$ cat src/rtl/wb_port_arbiter.sv
`default_nettype none
// ============================================================================
//  Module   : wb_port_arbiter
//  Purpose  : Shares the single register-file write port between the pipeline
//             write-back request and the head of a small in-order FIFO of
//             multi-cycle-unit (MDU) results. The pipeline has priority. The
//             FIFO is forced through once the pipeline has been granted
//             STARVE_LIMIT consecutive times while results are waiting.
//  Revision : 1.0 - initial release
// ============================================================================
module wb_port_arbiter #(
    parameter int DEPTH        = 2,   // MDU result FIFO entries, power of two, >= 2
    parameter int STARVE_LIMIT = 3    // pipeline grants tolerated while FIFO non-empty
) (
    input  logic        clk_i,
    input  logic        rst_i,
    input  logic [4:0]  wb_rd_addr_i,
    input  logic [31:0] wb_rd_wdata_i,
    input  logic        mdu_valid_i,
    input  logic [4:0]  mdu_rd_addr_i,
    input  logic [31:0] mdu_rd_wdata_i,
    output logic        mdu_ready_o,
    output logic [4:0]  rf_rd_addr_o,
    output logic [31:0] rf_rd_wdata_o,
    output logic        wb_stall_o
);

    // Pointer width; a power-of-two DEPTH makes natural overflow the wrap.
    localparam int AW = $clog2(DEPTH);
    // Occupancy needs one extra bit so that "full" (== DEPTH) is representable.
    localparam int CW = $clog2(DEPTH) + 1;
    // Starvation counter must be able to hold STARVE_LIMIT itself.
    localparam int SW = (STARVE_LIMIT > 0) ? $clog2(STARVE_LIMIT + 1) : 1;

    localparam logic [CW-1:0] DEPTH_C = CW'(DEPTH);
    localparam logic [SW-1:0] LIMIT_C = SW'(STARVE_LIMIT);

    // FIFO storage (contents need no reset; occupancy gates every read)
    logic [4:0]    addr_mem [DEPTH];
    logic [31:0]   data_mem [DEPTH];

    logic [AW-1:0] wr_ptr;
    logic [AW-1:0] rd_ptr;
    logic [CW-1:0] count;
    logic [SW-1:0] starve_cnt;

    logic          pipe_req;
    logic          fifo_req;
    logic          grant_fifo;
    logic          grant_pipe;
    logic          accept;
    logic          push;
    logic          pop;

    // Request decode and grant selection from current inputs and state.
    always_comb begin
        pipe_req   = (wb_rd_addr_i != 5'd0);
        fifo_req   = (count != '0);
        grant_fifo = fifo_req && (!pipe_req || (starve_cnt == LIMIT_C));
        grant_pipe = pipe_req && !grant_fifo;
        // Readiness comes only from registered occupancy: a full FIFO refuses
        // a result even if its head pops in the same cycle.
        mdu_ready_o = (count < DEPTH_C);
        accept      = mdu_valid_i && mdu_ready_o;
        // Results destined for x0 are acknowledged but never stored.
        push        = accept && (mdu_rd_addr_i != 5'd0);
        pop         = grant_fifo;
        wb_stall_o  = pipe_req && grant_fifo;
    end

    // Write-port mux: FIFO head, pipeline, or an idle (x0, zero) write.
    always_comb begin
        rf_rd_addr_o  = 5'd0;
        rf_rd_wdata_o = 32'd0;
        if (grant_fifo) begin
            rf_rd_addr_o  = addr_mem[rd_ptr];
            rf_rd_wdata_o = data_mem[rd_ptr];
        end else if (grant_pipe) begin
            rf_rd_addr_o  = wb_rd_addr_i;
            rf_rd_wdata_o = wb_rd_wdata_i;
        end
    end

    // FIFO storage write; no reset needed since count qualifies every read.
    always_ff @(posedge clk_i) begin
        if (push) begin
            addr_mem[wr_ptr] <= mdu_rd_addr_i;
            data_mem[wr_ptr] <= mdu_rd_wdata_i;
        end
    end

    // Pointer and occupancy update; simultaneous push and pop leave count unchanged.
    always_ff @(posedge clk_i or posedge rst_i) begin
        if (rst_i) begin
            wr_ptr <= '0;
            rd_ptr <= '0;
            count  <= '0;
        end else begin
            if (push) begin
                wr_ptr <= wr_ptr + 1'b1;
            end
            if (pop) begin
                rd_ptr <= rd_ptr + 1'b1;
            end
            case ({push, pop})
                2'b10:   count <= count + 1'b1;
                2'b01:   count <= count - 1'b1;
                default: count <= count;
            endcase
        end
    end

    // Starvation tracking: counts pipeline wins while results wait, saturates.
    always_ff @(posedge clk_i or posedge rst_i) begin
        if (rst_i) begin
            starve_cnt <= '0;
        end else if (!fifo_req || grant_fifo) begin
            starve_cnt <= '0;
        end else if (grant_pipe && (starve_cnt != LIMIT_C)) begin
            starve_cnt <= starve_cnt + 1'b1;
        end
    end

endmodule
`default_nettype wire

$ cat config.mk
export PLATFORM = asap7
export DESIGN_NAME = wb_port_arbiter
export DESIGN_NICKNAME = d
export VERILOG_FILES = /design/src/rtl/wb_port_arbiter.sv
export SDC_FILE = /design/constraint.sdc
export NUM_CORES = 1
export LEC_CHECK = 0
export BUFFER_PORTS_ARGS = -buffer_cell BUFx3_ASAP7_75t_R
export CORE_MARGIN = 1.5
export CORE_UTILIZATION = 58
export CORNER = TC
export DETAILED_ROUTE_END_ITERATION = 7
export HOLD_SLACK_MARGIN = 15.0
export PLACE_DENSITY = 0.83
export REMOVE_ABC_BUFFERS = 1
export SYNTH_ARGS = -nofsm -noshare
export SYNTH_HDL_FRONTEND = slang
export SYNTH_SLANG_ARGS = --single-unit
$ cat constraint.sdc
# times in ps, capacitances in fF
create_clock -name clk_i -period 580 [get_ports clk_i]
set_input_delay 58 -clock clk_i [delete_from_list [all_inputs] [get_ports clk_i]]
set_output_delay 58 -clock clk_i [all_outputs]
set_load 1 [all_outputs]
==> flow_summary.toml <==
[layout]
antennaDiodeCount = 0
syn2layout_area_growth_pct = 21.5
fill_cells = 518
ff_latch_area_um2 = 23.9
drive_above_1_share = 0.499
final_nets = 627
final_area_um2 = 69.3
multi_input_area_um2 = 27.6

[power]
leakage_nw = 55.7
p_int_mw = 0.633
ir_worst_vdd_uv = 5400
clockPowerShare = 0.102
power.density_nw_per_um2 = 13800
combPwrFrac = 0.489
swShare = 0.338
power_frac_seq = 0.409
p_sw_mw = 0.323

[worst_setup_path]
critPathMaxFanout = 20
max_stage_delay_ps = 91
worstPathArrival_ps = 397
crit_required_ps = 522
crit_chain = "AND2x2 > AOI21x1 > BUFx3 > OA211x2 > AO21x2 > BUFx3"
cp_slowest_cell = "DFFASRHQNx1"
startpoint_type = "flip-flop"
worst_setup_path_end_kind = "output port"
critPathKind = "flip-flop to output port"
crit_top_cell = "BUFx3"

[synthesis]
synth_cells = 409
syn_avg_cell_area_um2 = 0.139
synth_flop_cell = "DFFHQNx1"
synth_warnings = 1
synth_seq_cells = 80
yosysSeqAreaShare = 0.418
async_flop_share = 0.0750
syn_area_um2 = 57.0
synthDistinctLibCells = 26

[global_route]
grtUsageTotal = 0.0839
grt_start_max_net_pins = 75
grt_pass1_vias = 4082
grt_pass1_wl_um = 1840
grt_overflow = 0

[hold_path]
hold_class = "primary input to flip-flop"

[clock_network]
htreeDepth = 3
root_buffer = "BUFx2"
cts_sinks = 80
clkTransAtPathRegs_ps = 41
cts_buffers = 9
clk_latency_ps = 67
cts.path.max_buffers = 2
cts_tree = "done"

[detailed_routing]
drc_errors = 0
wirelength_um = 1170
wire_per_inst_um = 1.87
vias = 4116
drt-pass1-iter-count = 5
drt-initial-drc-count = 94
drtAntennaViolNets = 0
avgViaCountPerCell = 6.56

[floorplan]
die_w_um = 12.9
start_util = 0.594
die_y_um = 12.9
dieArea_um2 = 167
placement_rows = 36
io_pins = 116
core_um2 = 96.1

[place]
dpl-instance-area_um2 = 64.9
dp_hpwl_um = 791
dp_slack_ps = 178
port_buffers = 115
routabilityCongestion = 0.520

[timing]
finalSetupViolCount = 0
relSlewSlack = 0.292
rsz0062_at_grt = "false"
period_share = 0.784
hold_violations = 0
maxSlewViolCount = 0
fin_ws_ps = 125
finClkSkew_ps = 8.40
max_freq_ghz = 2.20
worstMarginPinSlew_ps = 227
layout_min_cycle_time_ps = 455

[run_status]
status = "complete, no violations"

[flow_run]
maxCapViolations = 0
layout make-up:
| cell class | instances | area share |
|---|---|---|
| timing repair buffer | 158 | 0.193 |
| clock inverter | 1 | 0.00105 |
| tap | 72 | 0.0303 |
| clock buffer | 15 | 0.0219 |
| tie | 6 | 0.00379 |
| multi-input combinational | 284 | 0.399 |
| sequential | 80 | 0.344 |
| inverter | 11 | 0.00715 |
placed cells by master (no fill, tap or decap), types with 2 or more instances in the layout:
cell and instances:
AO32x2 20, AOI21x1 2, DFFHQNx1 74, DFFASRHQNx1 6, NOR2x1 76, BUFx6f 2, BUFx2 50, AO21x1 17
TIEHIx1 6, AO21x2 65, BUFx10 3, OA211x2 5, AND4x2 2, NAND2x1 69, XNOR2x2 2, INVx1 10
OA21x2 2, AND2x2 4, AND3x1 3, AO32x1 12, OR5x1 2, BUFx3 117
critical path: cells and delay by family (launching register included):
kind	cells	cell delay [ps]
simple gates	1	39
flops	1	91
buf+inv	2	73
compound gates	3	119
state kept, by name, indices dropped and copies added, names as in the netlist:
name and count:
rd_ptr 1, starve_cnt 2, count 2, addr_mem 10, wr_ptr 1, data_mem 64
stage by stage:
step	instances	hold WS (ps)	setup TNS [ps]	power, mW	util
floorplan	381	49.5	-7.65	0.748	-
global placement	572	67.2	0	0.856	0.675
detailed placement	572	68.6	0	0.862	0.675
CTS	627	21.2	0	0.958	0.722
global route	627	18.2	0	0.991	0.722
finish	627	22.3	0	0.956	0.722
kinds of logic after synthesis:
group,Yosys count,synth area share
AO/OA/AOI/OAI,124,0.233
XOR/XNOR,3,0.00844
buffers and inverters,44,0.0964
flip-flops,80,0.418
other,1,0.000767
AND/OR/NAND/NOR,157,0.243
routing by layer:
metal	up-vias	wire (µm)	GRT usage
M5	0	77	0.0404
M7	-	0	0
M4	81	118	0.0318
M6	0	0	0
M3	255	539	0.163
M2	2112	436	0.177
M1	1668	-	-
power groups by stage:
stage	registers [mW]	logic, mW	clock network, mW
2_1_floorplan	0.408	0.340	0
3_3_place_gp	0.399	0.457	0
3_5_place_dp	0.400	0.462	0
4_1_cts	0.391	0.469	0.0983
5_1_grt	0.396	0.491	0.103
6_report	0.391	0.467	0.0979
cell usage after synthesis, types with 2 or more instances:
| master | count | area [µm²] |
|---|---|---|
| BUFx2 | 10 | 0.729 |
| OR5x1 | 2 | 0.233 |
| AO32x2 | 20 | 2.62 |
| OA211x2 | 5 | 0.583 |
| BUFx3 | 2 | 0.175 |
| AO21x2 | 65 | 6.63 |
| BUFx4f | 4 | 0.467 |
| NAND2x1 | 69 | 6.04 |
| BUFx12f | 10 | 2.62 |
| BUFx6f | 7 | 1.02 |
| INVx1 | 11 | 0.481 |
| AO21x1 | 17 | 1.49 |
| AO32x1 | 12 | 1.40 |
| DFFASRHQNx1 | 6 | 2.27 |
| AND4x2 | 2 | 0.233 |
| XNOR2x2 | 2 | 0.321 |
| AOI21x1 | 2 | 0.233 |
| AND3x1 | 3 | 0.262 |
| NOR2x1 | 76 | 6.65 |
| OA21x2 | 2 | 0.204 |
| DFFHQNx1 | 74 | 21.6 |
| AND2x2 | 4 | 0.350 |
final timing paths:
| path | start | endpoint | slack (ps) | cells past startpoint |
|---|---|---|---|---|
| worst max-delay path | count[1]$_DFFE_PP0P_ | rf_rd_addr_o[1] | 125 | 6 |
| worst min-delay path | mdu_valid_i | count[0]$_DFFE_PP0P_ | 22 | 3 |
| worst max register to register | count[1]$_DFFE_PP0P_ | addr_mem[1][4]$_DFFE_PP_ | 246 | 4 |
| worst min register to register | addr_mem[0][2]$_DFFE_PP_ | addr_mem[0][2]$_DFFE_PP_ | 72 | 2 |
| max in group asynchronous | rst_i | count[0]$_DFFE_PP0P_ | 533 | 4 |
| min in group asynchronous | rst_i | starve_cnt[1]$_DFF_PP0_ | 24 | 4 |
timing repair:
| action | CTS | global route |
|---|---|---|
| gates resized for setup | 0 | 0 |
| setup buffers | 0 | 0 |
| hold buffers | 39 | 0 |
| hold endpoints to repair | 80 | 0 |
Note: power is estimated with default switching activity, not from simulation.
